This run uses the IHP SG13G2 PDK with a modified .lib file. The gates' delay, capacitance and power values were changed, so the results differ from those of the original IHP SG13G2. The other PDK files (.lef, .gds, wire RC) are unchanged.

<file path="src/rtl/i2c_bus_monitor_pkg.sv">
// Shared I2C definitions: monitor FSM encodings, byte width and ACK level.
package i2c_bus_monitor_pkg;

    typedef enum logic [1:0] {
        I2C_MON_IDLE = 2'd0,
        I2C_MON_DATA = 2'd1,
        I2C_MON_ACK  = 2'd2
    } mon_state_t;

    localparam int   I2C_BYTE_W    = 8;
    localparam int   I2C_BIT_CNT_W = $clog2(I2C_BYTE_W);
    localparam logic I2C_ACK       = 1'b0;

endpackage

</file>
<file path="src/rtl/i2c_bus_monitor_if.sv">
// Filtered bus lines in, decoded bus events out; slave = monitor, master = line source/consumer.
interface i2c_bus_monitor_if;
    import i2c_bus_monitor_pkg::*;

    logic                  i_scl;
    logic                  i_sda;
    logic                  o_busy;
    logic                  o_start;
    logic                  o_stop;
    logic                  o_byte_valid;
    logic [I2C_BYTE_W-1:0] o_byte;
    logic                  o_first;
    logic                  o_ack_valid;
    logic                  o_ack;
    logic                  o_timeout;

    modport slave (
        input  i_scl, i_sda,
        output o_busy, o_start, o_stop, o_byte_valid, o_byte, o_first,
               o_ack_valid, o_ack, o_timeout
    );

    modport master (
        output i_scl, i_sda,
        input  o_busy, o_start, o_stop, o_byte_valid, o_byte, o_first,
               o_ack_valid, o_ack, o_timeout
    );

endinterface

</file>
<file path="src/rtl/i2c_bus_monitor_cond_detect.sv">
// Bus condition decode: SCL rise, START and STOP from the current and previous line samples.
module i2c_cond_detect (
    input  logic i_clk,
    input  logic i_rst,
    input  logic i_scl,
    input  logic i_sda,
    output logic scl_rise,
    output logic start_det,
    output logic stop_det
);

    logic scl_q;
    logic sda_q;

    // Previous samples reset to an idle bus so nothing fires out of reset.
    always_ff @(posedge i_clk or posedge i_rst) begin
        if (i_rst) begin
            scl_q <= 1'b1;
            sda_q <= 1'b1;
        end else begin
            scl_q <= i_scl;
            sda_q <= i_sda;
        end
    end

    // START/STOP need SCL high in both samples, so a joint SCL+SDA change is never one.
    assign scl_rise  = i_scl & ~scl_q;
    assign start_det = i_scl & scl_q & sda_q & ~i_sda;
    assign stop_det  = i_scl & scl_q & ~sda_q & i_sda;

endmodule

</file>
<file path="src/rtl/i2c_bus_monitor.sv">
// Passive I2C bus monitor: reports START/STOP, bytes, ACK bits, busy and SCL-low timeout.
//   state | meaning
//   IDLE  | bus free, SCL rises ignored
//   DATA  | shifting 8 data bits of a byte
//   ACK   | waiting for the 9th (ACK/NACK) bit
module i2c_bus_monitor
    import i2c_bus_monitor_pkg::*;
#(
    parameter int TIMEOUT_CLKS = 65535
) (
    input  logic               i_clk,
    input  logic               i_rst,
    i2c_bus_monitor_if.slave   bus
);

    localparam int TMO_W      = (TIMEOUT_CLKS > 0) ? $clog2(TIMEOUT_CLKS + 1) : 1;
    localparam int TMO_LAST_I = (TIMEOUT_CLKS > 0) ? TIMEOUT_CLKS - 1 : 0;
    localparam logic [TMO_W-1:0]         TMO_LAST = TMO_W'(TMO_LAST_I);
    localparam logic [I2C_BIT_CNT_W-1:0] BIT_LAST = I2C_BIT_CNT_W'(I2C_BYTE_W - 1);

    mon_state_t               state;
    logic [I2C_BIT_CNT_W-1:0] bit_cnt;
    logic [I2C_BYTE_W-2:0]    shreg;
    logic                     first;
    logic [TMO_W-1:0]         tmo_cnt;

    logic scl_rise;
    logic start_det;
    logic stop_det;
    logic tmo_run;
    logic tmo_hit;

    i2c_cond_detect u_cond (
        .i_clk     (i_clk),
        .i_rst     (i_rst),
        .i_scl     (bus.i_scl),
        .i_sda     (bus.i_sda),
        .scl_rise  (scl_rise),
        .start_det (start_det),
        .stop_det  (stop_det)
    );

    assign tmo_run = (TIMEOUT_CLKS != 0) && (state != I2C_MON_IDLE) && !bus.i_scl;
    assign tmo_hit = tmo_run && (tmo_cnt == TMO_LAST);

    always_ff @(posedge i_clk or posedge i_rst) begin
        if (i_rst) begin
            state            <= I2C_MON_IDLE;
            bit_cnt          <= '0;
            shreg            <= '0;
            first            <= 1'b0;
            tmo_cnt          <= '0;
            bus.o_busy       <= 1'b0;
            bus.o_start      <= 1'b0;
            bus.o_stop       <= 1'b0;
            bus.o_byte_valid <= 1'b0;
            bus.o_byte       <= '0;
            bus.o_first      <= 1'b0;
            bus.o_ack_valid  <= 1'b0;
            bus.o_ack        <= 1'b0;
            bus.o_timeout    <= 1'b0;
        end else begin
            bus.o_start      <= 1'b0;
            bus.o_stop       <= 1'b0;
            bus.o_byte_valid <= 1'b0;
            bus.o_ack_valid  <= 1'b0;
            bus.o_timeout    <= 1'b0;

            // START, STOP, timeout and SCL rise are mutually exclusive by decode.
            if (stop_det) begin
                bus.o_stop <= 1'b1;
                bus.o_busy <= 1'b0;
                state      <= I2C_MON_IDLE;
                tmo_cnt    <= '0;
            end else if (start_det) begin
                bus.o_start <= 1'b1;
                bus.o_busy  <= 1'b1;
                state       <= I2C_MON_DATA;
                bit_cnt     <= '0;
                first       <= 1'b1;
                tmo_cnt     <= '0;
            end else if (tmo_hit) begin
                bus.o_timeout <= 1'b1;
                bus.o_busy    <= 1'b0;
                state         <= I2C_MON_IDLE;
                tmo_cnt       <= '0;
            end else begin
                if (scl_rise)
                    tmo_cnt <= '0;
                else if (tmo_run)
                    tmo_cnt <= tmo_cnt + 1'b1;

                case (state)
                    I2C_MON_DATA: begin
                        if (scl_rise) begin
                            shreg   <= {shreg[I2C_BYTE_W-3:0], bus.i_sda};
                            bit_cnt <= bit_cnt + 1'b1;
                            if (bit_cnt == BIT_LAST) begin
                                bus.o_byte       <= {shreg, bus.i_sda};
                                bus.o_first      <= first;
                                bus.o_byte_valid <= 1'b1;
                                state            <= I2C_MON_ACK;
                            end
                        end
                    end
                    I2C_MON_ACK: begin
                        if (scl_rise) begin
                            bus.o_ack       <= (bus.i_sda == I2C_ACK);
                            bus.o_ack_valid <= 1'b1;
                            first           <= 1'b0;
                            bit_cnt         <= '0;
                            state           <= I2C_MON_DATA;
                        end
                    end
                    default: ;
                endcase
            end
        end
    end

endmodule

</file>
<file path="src/flat_wrapper.sv">
// flat-port wrapper written by rule: the top's interface ports become plain ports
module i2c_bus_monitor_flat import i2c_bus_monitor_pkg::*;
#(
    parameter int TIMEOUT_CLKS = 65535
)
  (i_clk, i_rst, bus_i_scl, bus_i_sda, bus_o_busy, bus_o_start, bus_o_stop, bus_o_byte_valid, bus_o_byte, bus_o_first, bus_o_ack_valid, bus_o_ack, bus_o_timeout);
  i2c_bus_monitor_if bus_i ();
  input  logic i_clk;
  input  logic i_rst;
  input wire logic [$bits(bus_i.i_scl)-1:0] bus_i_scl;
  input wire logic [$bits(bus_i.i_sda)-1:0] bus_i_sda;
  output wire logic [$bits(bus_i.o_busy)-1:0] bus_o_busy;
  output wire logic [$bits(bus_i.o_start)-1:0] bus_o_start;
  output wire logic [$bits(bus_i.o_stop)-1:0] bus_o_stop;
  output wire logic [$bits(bus_i.o_byte_valid)-1:0] bus_o_byte_valid;
  output wire logic [$bits(bus_i.o_byte)-1:0] bus_o_byte;
  output wire logic [$bits(bus_i.o_first)-1:0] bus_o_first;
  output wire logic [$bits(bus_i.o_ack_valid)-1:0] bus_o_ack_valid;
  output wire logic [$bits(bus_i.o_ack)-1:0] bus_o_ack;
  output wire logic [$bits(bus_i.o_timeout)-1:0] bus_o_timeout;
  assign bus_i.i_scl = bus_i_scl;
  assign bus_i.i_sda = bus_i_sda;
  assign bus_o_busy = bus_i.o_busy;
  assign bus_o_start = bus_i.o_start;
  assign bus_o_stop = bus_i.o_stop;
  assign bus_o_byte_valid = bus_i.o_byte_valid;
  assign bus_o_byte = bus_i.o_byte;
  assign bus_o_first = bus_i.o_first;
  assign bus_o_ack_valid = bus_i.o_ack_valid;
  assign bus_o_ack = bus_i.o_ack;
  assign bus_o_timeout = bus_i.o_timeout;
  i2c_bus_monitor #(.TIMEOUT_CLKS(TIMEOUT_CLKS)) u_core (.i_clk(i_clk), .i_rst(i_rst), .bus(bus_i));
endmodule
</file>
<file path="config.mk">
export PLATFORM = ihp-sg13g2
export DESIGN_NAME = i2c_bus_monitor_flat
export DESIGN_NICKNAME = d
export VERILOG_FILES = /design/src/rtl/i2c_bus_monitor_pkg.sv /design/src/rtl/i2c_bus_monitor_if.sv /design/src/rtl/i2c_bus_monitor_cond_detect.sv /design/src/rtl/i2c_bus_monitor.sv /design/src/flat_wrapper.sv
export SDC_FILE = /design/constraint.sdc
export NUM_CORES = 1
export LEC_CHECK = 0
export BUFFER_PORTS_ARGS = -buffer_cell sg13g2_buf_4
export CAP_MARGIN = 20
export CORE_ASPECT_RATIO = 1.5
export CORE_MARGIN = 18
export CORE_UTILIZATION = 33
export DETAILED_ROUTE_END_ITERATION = 7
export GPL_ROUTABILITY_DRIVEN = 0
export LIB_FILES = /design/modified/sg13g2_stdcell_typ_1p20V_25C.lib
export RECOVER_POWER = 100
export SLEW_MARGIN = 20
export SYNTH_ARGS = -nofsm -noshare
export SYNTH_HDL_FRONTEND = slang
export SYNTH_SLANG_ARGS = --single-unit
</file>
<file path="constraint.sdc">
create_clock -name i_clk -period 1.1 [get_ports i_clk]
set_input_delay 0 -clock i_clk [delete_from_list [all_inputs] [get_ports i_clk]]
set_output_delay 0 -clock i_clk [all_outputs]
set_load 0.02 [all_outputs]
</file>
<file path="ihp-sg13g2_excerpts/config.mk">
# From ihp-sg13g2/config.mk (excerpt)
# A value set with ?= is a default, which the design's own settings replace.
export DONT_USE_CELLS += \
sg13g2_lgcp_1 \
sg13g2_sighold \
sg13g2_slgcp_1 \
sg13g2_dfrbp_2
export IO_PLACER_V ?= Metal2
export IO_PLACER_H ?= Metal3
export CORE_MARGIN ?= 17.5
export PLACE_DENSITY ?= 0.65
export MIN_ROUTING_LAYER    ?= Metal2
export MAX_ROUTING_LAYER    ?= Metal5
</file>
<file path="ihp-sg13g2_excerpts/tech.lef">
# From ihp-sg13g2/lef/sg13g2_tech.lef (excerpt)
LAYER Metal1
  TYPE ROUTING ;
  DIRECTION HORIZONTAL ;
  PITCH 0.42 ;
  WIDTH 0.16 ;
END Metal1
LAYER Metal2
  TYPE ROUTING ;
  DIRECTION VERTICAL ;
  PITCH 0.48 ;
  WIDTH 0.20 ;
END Metal2
LAYER Metal3
  TYPE ROUTING ;
  DIRECTION HORIZONTAL ;
  PITCH 0.42 ;
  WIDTH 0.20 ;
END Metal3
LAYER Metal4
  TYPE ROUTING ;
  DIRECTION VERTICAL ;
  PITCH 0.48 ;
  WIDTH 0.20 ;
END Metal4
LAYER Metal5
  TYPE ROUTING ;
  DIRECTION HORIZONTAL ;
  PITCH 0.42 ;
  WIDTH 0.20 ;
END Metal5
# From ihp-sg13g2/lef/sg13g2_stdcell.lef (excerpt)
SITE CoreSite
  CLASS CORE ;
  SIZE 0.48 BY 3.78 ;
END CoreSite
</file>
<file path="ihp-sg13g2_excerpts/setRC.tcl">
# From ihp-sg13g2/setRC.tcl (excerpt)
# kohm/um and pF/um, for estimates until the routed wires are extracted.
set_layer_rc -layer Metal2 -resistance 2.53519E-03 -capacitance 1.69121E-04
set_layer_rc -layer Metal3 -resistance 1.54329E-03 -capacitance 1.82832E-04
set_layer_rc -layer Metal4 -resistance 6.31424E-04 -capacitance 1.66454E-04
set_layer_rc -layer Metal5 -resistance 6.84051E-04 -capacitance 8.57431E-05
set_wire_rc -signal -resistance 2.07259E-03 -capacitance 1.73072E-04
set_wire_rc -clock -resistance 2.48603E-03 -capacitance 1.44812E-04
</file>
<file path="ihp-sg13g2_excerpts/modified/cells.lib">
/* Modified .lib (not the original IHP SG13G2 values) */
/* Excerpt of the modified library that the flow read. It holds, for a selection of cell families,
   the type with the most total area after synthesis. Some cells of the worst setup path after
   layout are included. Delay tables are given for some arcs of that path, cut to the rows and
   columns near its slews and loads. Of an arc's conditions, only those that set its delay on the
   path are kept. The other tables are samples, cut to their first index points. Other cells,
   attributes and tables are omitted. */
/* /design/modified/sg13g2_stdcell_typ_1p20V_25C.lib (modified) */
library (sg13g2_stdcell_typ_1p20V_25C) {
  delay_model : table_lookup;
  capacitive_load_unit (1,pf);
  leakage_power_unit : "1pW";
  time_unit : "1ns";
  voltage_unit : "1V";
  nom_voltage : 1.2;
  power_lut_template (POWER_7x7ds1) {
    variable_1 : input_transition_time;
    variable_2 : total_output_net_capacitance;
  }
  lu_table_template (TIMING_DELAY_7x7ds1) {
    variable_1 : input_net_transition;
    variable_2 : total_output_net_capacitance;
  }
  power_lut_template (passive_POWER_7x1ds1) {
    variable_1 : input_transition_time;
  }
  cell (sg13g2_a21oi_1) {
    area : 9.072;
    cell_leakage_power : 95.0159;
    pin (Y) {
      direction : "output";
      function : "!((A1*A2)+B1)";
    }
    pin (A1) {
      direction : "input";
      capacitance : 0.00382768;
    }
    pin (A2) {
      direction : "input";
      capacitance : 0.00387285;
    }
    pin (B1) {
      direction : "input";
      capacitance : 0.00365543;
    }
  }
  cell (sg13g2_a221oi_1) {
    area : 14.5152;
    pin (Y) {
      direction : "output";
      function : "!((A1*A2)+(B1*B2)+C1)";
      timing () {
        related_pin : "A2";
        timing_sense : negative_unate;
        timing_type : combinational;
        when : "(A1 * B1 * !B2 * !C1)";
        cell_rise (TIMING_DELAY_7x7ds1) {
          index_1 ("0.0186, 0.0966");
          index_2 ("0.001, 0.0234");
          values ( \
            "0.124552, 0.334193", \
            "0.156332, 0.367293" \
          );
        }
      }
    }
    pin (A1) {
      direction : "input";
      capacitance : 0.00376752;
    }
    pin (A2) {
      direction : "input";
      capacitance : 0.00381314;
    }
    pin (B1) {
      direction : "input";
      capacitance : 0.00371415;
    }
    pin (B2) {
      direction : "input";
      capacitance : 0.00383615;
    }
    pin (C1) {
      direction : "input";
      capacitance : 0.00362699;
    }
  }
  cell (sg13g2_and2_1) {
    area : 9.072;
    cell_leakage_power : 134.858;
    pin (X) {
      direction : "output";
      function : "(A*B)";
      timing () {
        related_pin : "A";
        timing_sense : positive_unate;
        timing_type : combinational;
        cell_rise (TIMING_DELAY_7x7ds1) {
          index_1 ("0.0186, 0.0966");
          index_2 ("0.001, 0.0234");
          values ( \
            "0.0590048, 0.120223", \
            "0.0876536, 0.149738" \
          );
        }
      }
    }
    pin (A) {
      direction : "input";
      capacitance : 0.00340703;
    }
    pin (B) {
      direction : "input";
      capacitance : 0.0033984;
    }
  }
  cell (sg13g2_buf_2) {
    area : 9.072;
    cell_leakage_power : 183.36;
    pin (X) {
      direction : "output";
      function : "A";
    }
    pin (A) {
      direction : "input";
      capacitance : 0.00345742;
    }
  }
  cell (sg13g2_buf_8) {
    area : 23.5872;
    pin (X) {
      direction : "output";
      function : "A";
      timing () {
        related_pin : "A";
        timing_sense : positive_unate;
        timing_type : combinational;
        cell_rise (TIMING_DELAY_7x7ds1) {
          index_1 ("0.0186, 0.0966, 0.174");
          index_2 ("0.001, 0.1872");
          values ( \
            "0.049166, 0.113266", \
            "0.0824371, 0.147572", \
            "0.104083, 0.170945" \
          );
        }
      }
    }
    pin (A) {
      direction : "input";
      capacitance : 0.0113068;
    }
  }
  cell (sg13g2_dfrbpq_1) {
    area : 48.9888;
    cell_leakage_power : 413.518;
    pin (Q) {
      direction : "output";
      function : "IQ";
      timing () {
        related_pin : "CLK";
        timing_sense : non_unate;
        timing_type : rising_edge;
        cell_rise (TIMING_DELAY_7x7ds1) {
          index_1 ("0.0186, 0.0966");
          index_2 ("0.001, 0.0234, 0.039");
          values ( \
            "0.148496, 0.210478, 0.251628", \
            "0.184189, 0.246717, 0.287977" \
          );
        }
      }
    }
    pin (CLK) {
      direction : "input";
      capacitance : 0.00396064;
      internal_power () {
        rise_power (passive_POWER_7x1ds1) {
          index_1 ("0.0186, 0.0966, 0.174");
          values ( \
            "0.013698, 0.013219, 0.0132518" \
          );
        }
      }
    }
    pin (D) {
      direction : "input";
      capacitance : 0.00203006;
    }
    pin (RESET_B) {
      direction : "input";
      capacitance : 0.00727392;
    }
    ff (IQ,IQN) {
      clear : "RESET_B'";
      clocked_on : "CLK";
      next_state : "D";
    }
  }
  cell (sg13g2_inv_1) {
    area : 5.4432;
    cell_leakage_power : 73.0837;
    pin (Y) {
      direction : "output";
      function : "!(A)";
      timing () {
        related_pin : "A";
        timing_sense : negative_unate;
        timing_type : combinational;
        cell_rise (TIMING_DELAY_7x7ds1) {
          index_1 ("0.0186, 0.0966, 0.174");
          index_2 ("0.001, 0.0234, 0.039");
          values ( \
            "0.0185082, 0.0764072, 0.115323", \
            "0.0358501, 0.114641, 0.155108", \
            "0.0445134, 0.144927, 0.190113" \
          );
        }
      }
    }
    pin (A) {
      direction : "input";
      capacitance : 0.0029248;
    }
  }
  cell (sg13g2_mux2_1) {
    area : 18.144;
    cell_leakage_power : 359.655;
    pin (X) {
      direction : "output";
      function : "(!S*A0)+(S*A1)";
      timing () {
        related_pin : "A0";
        timing_sense : positive_unate;
        timing_type : combinational;
        cell_rise (TIMING_DELAY_7x7ds1) {
          index_1 ("0.0186, 0.0966, 0.174");
          index_2 ("0.001, 0.0234");
          values ( \
            "0.0637652, 0.120764", \
            "0.0924288, 0.149696", \
            "0.111934, 0.169922" \
          );
        }
      }
      internal_power () {
        related_pin : "S";
        rise_power (POWER_7x7ds1) {
          index_1 ("0.0186, 0.0966");
          index_2 ("0.001, 0.0234, 0.039");
          values ( \
            "0.00925831, 0.00964652, 0.00967457", \
            "0.00916514, 0.00953366, 0.00959323" \
          );
        }
      }
    }
    pin (A0) {
      direction : "input";
      capacitance : 0.00400399;
    }
    pin (A1) {
      direction : "input";
      capacitance : 0.00415384;
    }
    pin (S) {
      direction : "input";
      capacitance : 0.00727245;
    }
  }
  cell (sg13g2_nand4_1) {
    area : 10.8864;
    cell_leakage_power : 122.706;
    pin (Y) {
      direction : "output";
      function : "!(A*B*C*D)";
      timing () {
        related_pin : "D";
        timing_sense : negative_unate;
        timing_type : combinational;
        cell_fall (TIMING_DELAY_7x7ds1) {
          index_1 ("0.0186, 0.0966");
          index_2 ("0.001, 0.0234");
          values ( \
            "0.0481147, 0.151316", \
            "0.0631005, 0.168191" \
          );
        }
      }
    }
    pin (A) {
      direction : "input";
      capacitance : 0.00378976;
    }
    pin (B) {
      direction : "input";
      capacitance : 0.00397365;
    }
    pin (C) {
      direction : "input";
      capacitance : 0.00399837;
    }
    pin (D) {
      direction : "input";
      capacitance : 0.00395913;
    }
  }
  cell (sg13g2_nor2_1) {
    area : 7.2576;
    cell_leakage_power : 86.2404;
    pin (Y) {
      direction : "output";
      function : "!(A+B)";
      timing () {
        related_pin : "B";
        timing_sense : negative_unate;
        timing_type : combinational;
        cell_rise (TIMING_DELAY_7x7ds1) {
          index_1 ("0.0186, 0.0966");
          index_2 ("0.001, 0.0234, 0.039");
          values ( \
            "0.022684, 0.107446, 0.165105", \
            "0.0373237, 0.13004, 0.187764" \
          );
        }
      }
    }
    pin (A) {
      direction : "input";
      capacitance : 0.00294946;
    }
    pin (B) {
      direction : "input";
      capacitance : 0.00283149;
    }
  }
  cell (sg13g2_o21ai_1) {
    area : 9.072;
    cell_leakage_power : 176.03;
    pin (Y) {
      direction : "output";
      function : "!((A1+A2)*B1)";
      timing () {
        related_pin : "A1";
        timing_sense : negative_unate;
        timing_type : combinational;
        cell_rise (TIMING_DELAY_7x7ds1) {
          index_1 ("0.0186, 0.0966, 0.174");
          index_2 ("0.001, 0.0234, 0.039");
          values ( \
            "0.0454522, 0.152066, 0.225069", \
            "0.0648368, 0.174102, 0.247297", \
            "0.0774411, 0.19296, 0.266423" \
          );
        }
      }
    }
    pin (A1) {
      direction : "input";
      capacitance : 0.00397843;
    }
    pin (A2) {
      direction : "input";
      capacitance : 0.00394191;
    }
    pin (B1) {
      direction : "input";
      capacitance : 0.00378736;
    }
  }
  cell (sg13g2_or4_1) {
    area : 14.5152;
    cell_leakage_power : 120.386;
    pin (X) {
      direction : "output";
      function : "(A+B+C+D)";
      timing () {
        related_pin : "A";
        timing_sense : positive_unate;
        timing_type : combinational;
        cell_rise (TIMING_DELAY_7x7ds1) {
          index_1 ("0.0186, 0.0966");
          index_2 ("0.001, 0.0234");
          values ( \
            "0.064848, 0.131703", \
            "0.106205, 0.172913" \
          );
        }
      }
    }
    pin (A) {
      direction : "input";
      capacitance : 0.0037265;
    }
    pin (B) {
      direction : "input";
      capacitance : 0.0035959;
    }
    pin (C) {
      direction : "input";
      capacitance : 0.00354872;
    }
    pin (D) {
      direction : "input";
      capacitance : 0.0034305;
    }
  }
  cell (sg13g2_xor2_1) {
    area : 14.5152;
    cell_leakage_power : 288.315;
    pin (X) {
      direction : "output";
      function : "(A^B)";
      timing () {
        related_pin : "B";
        timing_sense : positive_unate;
        timing_type : combinational;
        when : "!A";
        cell_fall (TIMING_DELAY_7x7ds1) {
          index_1 ("0.0186, 0.0966");
          index_2 ("0.001, 0.0234, 0.039");
          values ( \
            "0.0526269, 0.0922194, 0.115094", \
            "0.0729157, 0.113447, 0.136517" \
          );
        }
      }
      internal_power () {
        related_pin : "B";
        rise_power (POWER_7x7ds1) {
          index_1 ("0.0186, 0.0966, 0.174");
          index_2 ("0.001, 0.0234, 0.039");
          values ( \
            "0.0101675, 0.00956842, 0.00925869", \
            "0.00917041, 0.00909098, 0.00889086", \
            "0.0089477, 0.00897801, 0.00883114" \
          );
        }
      }
    }
    pin (A) {
      direction : "input";
      capacitance : 0.00620489;
    }
    pin (B) {
      direction : "input";
      capacitance : 0.00554646;
    }
  }
}
</file>
(results with the modified .lib)
Cells and area after synthesis, for the excerpt's cell types
- instances and area (cell ; number ; area of all instances (um2)):
    dfrbpq_1 ; 47 ; 2302.5
    mux2_1 ; 16 ; 290.3
    xor2_1 ; 14 ; 203.2
    nor2_1 ; 17 ; 123.4
    o21ai_1 ; 11 ; 99.8
    nand4_1 ; 9 ; 98.0
    and2_1 ; 6 ; 54.4
    inv_1 ; 9 ; 49.0
    a21oi_1 ; 4 ; 36.3
    a221oi_1 ; 2 ; 29.0
    buf_2 ; 3 ; 27.2
    buf_8 ; 1 ; 23.6
    or4_1 ; 1 ; 14.5
    types not in the excerpt (15) ; 49 ; 475.3
    all cells ; 189 ; 3826.5

Cell delays on the worst setup path of the routed design
Loads are pin plus wire capacitance. Wire resistance can move a delay away from a plain table lookup.
- path type: reg-to-reg
- clock arrival at the launching flip-flop: 0.2137 ns
- arcs (cell ; pins ; edge in and out ; wire delay to the input (ns) ; slew at the input (ns) ; fanout ; load capacitance (pF) ; arc delay (ns) ; arrival at the output (ns)):
    dfrbpq_1 ; CLK -> Q ; rise -> rise ; 0.0000 ; 0.0423 ; 7 ; 0.0320 ; 0.2441 ; 0.4578
    nor2_1 ; A -> Y ; rise -> fall ; 0.0003 ; 0.1286 ; 2 ; 0.0082 ; 0.0535 ; 0.5116
    a221oi_1 ; A2 -> Y ; fall -> rise ; 0.0001 ; 0.0349 ; 1 ; 0.0043 ; 0.1618 ; 0.6735
    buf_2 ; A -> X ; rise -> rise ; 0.0000 ; 0.1279 ; 8 ; 0.0494 ; 0.1567 ; 0.8303
    buf_8 ; A -> X ; rise -> rise ; 0.0008 ; 0.0949 ; 8 ; 0.0413 ; 0.0956 ; 0.9266
    nand4_1 ; D -> Y ; rise -> fall ; 0.0004 ; 0.0314 ; 1 ; 0.0070 ; 0.0784 ; 1.0054
    xor2_1 ; B -> X ; fall -> fall ; 0.0001 ; 0.0684 ; 1 ; 0.0038 ; 0.0706 ; 1.0761
    nor2_1 ; B -> Y ; fall -> rise ; 0.0000 ; 0.0330 ; 1 ; 0.0041 ; 0.0373 ; 1.1134
- arrival: 1.1135 ns
- data required time: 1.2068 ns
- slack: 0.0933 ns

(results with the modified .lib)
==> summary.md <==
| Metric | Value |
|---|---|
| Outcome | `complete, no violations` |
| DRT Pass-1 Iters | `4` |
| TAP cells | `0` |
| Critical Path Start | `u_core.state[1]` |
| CTS H-tree depth | `3` |
| Initial antenna violation count | `0` |
| Final period utilization | `0.915` |
| Congestion Overflow GR | `0` |
| Synth cell types | `28` |
| Die H | `168 um` |
| Mux contribution to synthesized area | `0.0759` |
| Reg-to-reg critical path startpoint | `u_core.state[1]` |
| Top_reg_cell synth | `dfrbpq_1` |
| Worst Slack Setup Final | `0.0933 ns` |
| Root Driver | `buf_4` |
| Worst-skew pair later-pin latency | `0.22 ns` |
| # setup viols final | `0` |
| Wire per inst | `25.0 um` |
| RSZ-0062 raised after global routing | `no` |
| TritonCTS Buffers | `9` |
| Main combinational cell family by area after synthesis | `simple AND/OR/NAND/NOR gates` |
| Clk sinks | `47` |
| Seq cells post-synth | `47` |
| Clock group share of total power | `0.155` |
| Worst hold slack | `0.256 ns` |
| Hold path start | `bus_i_sda` |
| CORE AREA | `0.0112 mm2` |
| CTS Buffer Depth | `2` |
| Num ports | `20` |
| Reg2reg setup slack | `0.09 ns` |
| Avg Synthesized Cell Area | `20.2 um2` |
| Hold path depth | `3` |
| Die width | `124 um` |
| Gate power share | `0.125` |
| Post-synthesis simple-gate area fraction | `0.175` |
| Initial core utilization | `0.341` |
| Worst-path fanout max | `8` |
| Ant. Diodes | `0` |
| Max-Slew Margin vs Limit | `0.888` |
| Final slew viol count | `0` |
| Final ANT Viol Nets | `0` |
| CTS tree | `built` |
| CP endpoint kind | `flip-flop` |
| Pre-CTS setup slack | `0.106 ns` |
| First-pass GRT wire length | `10000 um` |
| Tmin final | `1.01 ns` |
| Share of post-route cells with drive strength above 1 | `0.0795` |
| Tot GR Track Use | `0.0437` |
| Worst EP required | `1.21 ns` |
| Syn Std Cell Area | `0.00383 mm2` |
| Largest net degree at the start of global routing | `9` |
| Setup TNS | `0 ns` |
| Post-route DRC | `0` |
| Synth Instances | `189` |
| Area growth syn-to-layout | `12.5%` |
| Postcts setup bufs | `0` |
| Clock skew | `0.00635 ns` |
| Worst reg2reg path depth | `7` |
| DR iter-0 viols | `64` |
| MaxCap Viol Count | `0` |
| HPWL after DPL | `4470 um` |
| Arrival @ worst endpoint | `1.11 ns` |
| Hold Crit Class | `input port to flip-flop` |
| XOR/XNOR Fraction of Synth Area | `0.0607` |
| Fmax | `993 MHz` |
| Startpoint types | `flip-flop` |
| Synth warnings | `1` |
| Power Density | `1160 mW/mm2` |
| Syn nets | `193` |
| Worst Max-Slew Pin Slew | `0.281 ns` |
| Maximum VDD drop | `0.00533 V` |
| Hold Path End | `u_core.u_cond.sda_q` |
| P_int | `4.02 mW` |
| Post-synthesis sequential area ratio | `0.602` |
| Static Leak | `485 nW` |
| Compound-Gate Fraction of Synth Area | `0.0526` |
| Vias in the first global route | `1577` |
| Switching Power | `0.955 mW` |
| Kind of critical path | `flip-flop to flip-flop` |
| Max-fanout violation count | `0` |
| IO Port Bufs | `19` |
| Via/cell ratio | `6.43` |
| Die ar. | `0.0208 mm2` |
| Worst r2r dst | `u_core.tmo_cnt[8]` |
| Aggregate routed wire length | `5970 um` |
| Num rows | `34` |
| Switching share of total power | `0.192` |
| Final hold viol count | `0` |
| Via count | `1537` |
| Seq pwr share | `0.719` |
| Post-layout nets | `244` |
| Clock transition at the registers of the reported paths | `0.05 ns` |
==> state kept, by name, summed over array words and instances (netlist names) <==
| signal | count |
|---|---|
| u_core.bus.o_start | 1 |
| u_core.u_cond.sda_q | 1 |
| u_core.bus.o_byte | 8 |
| u_core.bus.o_timeout | 1 |
| u_core.bus.o_stop | 1 |
| u_core.bit_cnt | 3 |
| u_core.tmo_cnt | 16 |
| u_core.bus.o_ack_valid | 1 |
| u_core.first | 1 |
| u_core.bus.o_first | 1 |
| u_core.bus.o_busy | 1 |
| u_core.state | 2 |
| u_core.bus.o_ack | 1 |
| u_core.bus.o_byte_valid | 1 |
| u_core.shreg | 7 |
| u_core.u_cond.scl_q | 1 |
==> worst max path at each step <==
stage,to,cells past startpoint,slack [ns]
CTS,u_core.tmo_cnt[8],7,0.08
global placement,u_core.tmo_cnt[0],6,0.12
detailed placement,u_core.tmo_cnt[0],6,0.11
finish,u_core.tmo_cnt[8],7,0.09
global route,u_core.tmo_cnt[8],7,0.02
floorplan,u_core.tmo_cnt[3],7,0.19
==> worst max-delay path, stage by stage, from the launching register on <==
cell and delay, ns:
dfrbpq_1 0.24, nor2_1 0.05, a221oi_1 0.16, buf_2 0.16
buf_8 0.10, nand4_1 0.08, xor2_1 0.07, nor2_1 0.04
==> cells in the final DEF (no fill, tap or decap), types with 2 or more instances in the layout <==
cell type,instances
a21oi_1,4
buf_1,38
nor2_2,2
nand4_1,9
a221oi_1,2
xor2_1,14
and4_1,2
nor3_1,4
buf_2,3
nor2b_1,2
mux2_1,16
nand2_1,7
nand3_1,10
o21ai_1,11
buf_8,2
xnor2_1,2
nand2b_1,4
a21o_1,2
dfrbpq_1,46
nor2_1,19
dlygate4sd3_1,2
nor4_1,5
buf_4,11
and2_1,6
inv_1,10
==> logic make-up (layout without fill, tap and decap cells) <==
group / after synthesis / after routing
mux: 16 / 16
buf+inv: 17 / 67
xor+xnor: 16 / 16
simple gates: 73 / 73
flops: 47 / 47
compound gates: 20 / 20
==> final cells by class <==
| cell class | count | area [um2] |
|---|---|---|
| clock buffer | 10 | 140 |
| sequential | 47 | 2300 |
| timing repair buffer | 47 | 417 |
| fill | 725 | 6920 |
| multi-input combinational | 125 | 1390 |
| inverter | 10 | 54.4 |
==> power by group through the flow <==
stage	clock network (mW)	registers, mW	logic, mW
final	0.773	3.58	0.624
after global routing	0.862	3.61	0.689
after CTS	0.795	3.59	0.712
after detailed placement	0	3.63	0.702
after global placement	0	3.62	0.695
after floorplan	0	3.66	0.362
==> synth_stat cells (all sizes together), types with 4 or more instances <==
master   n  area, um2
a21oi    4       36.3
and2     6       54.4
nand4    9       98.0
o21ai   11       99.8
nand2    7       50.8
nor3     4       36.3
mux2    16        290
nand3   10       90.7
xor2    14        203
nor2    21        167
inv     10       56.2
nand2b   4       36.3
dfrbpq  47       2300
nor4     5       54.4
buf      7       72.6
==> per-layer routing <==
| layer | wire length (um) | up-vias | global-route usage |
|---|---|---|---|
| Metal5 | 0 | - | 0 |
| Metal4 | 88 | 0 | 0 |
| Metal3 | 2200 | 23 | 0.0540 |
| Metal2 | 3690 | 721 | 0.131 |
| Metal1 | - | 793 | - |
==> stage by stage <==
| step | instance area (um2) | util | power, mW | instances |
|---|---|---|---|---|
| finish | 4300 | 0.383 | 4.97 | 239 |
| floorplan | 3830 | - | 4.02 | 189 |
| detailed placement | 4270 | 0.380 | 4.33 | 227 |
| CTS | 4440 | 0.395 | 5.09 | 239 |
| global placement | 4270 | 0.380 | 4.31 | 227 |
| global route | 4300 | 0.383 | 5.16 | 239 |
==> what timing repair did <==
action,CTS,global route
setup endpoints to repair,0,1
hold buffers,2,0
hold endpoints to repair,9,0
resized for setup,0,1
Power figures use the tool's default switching activity.
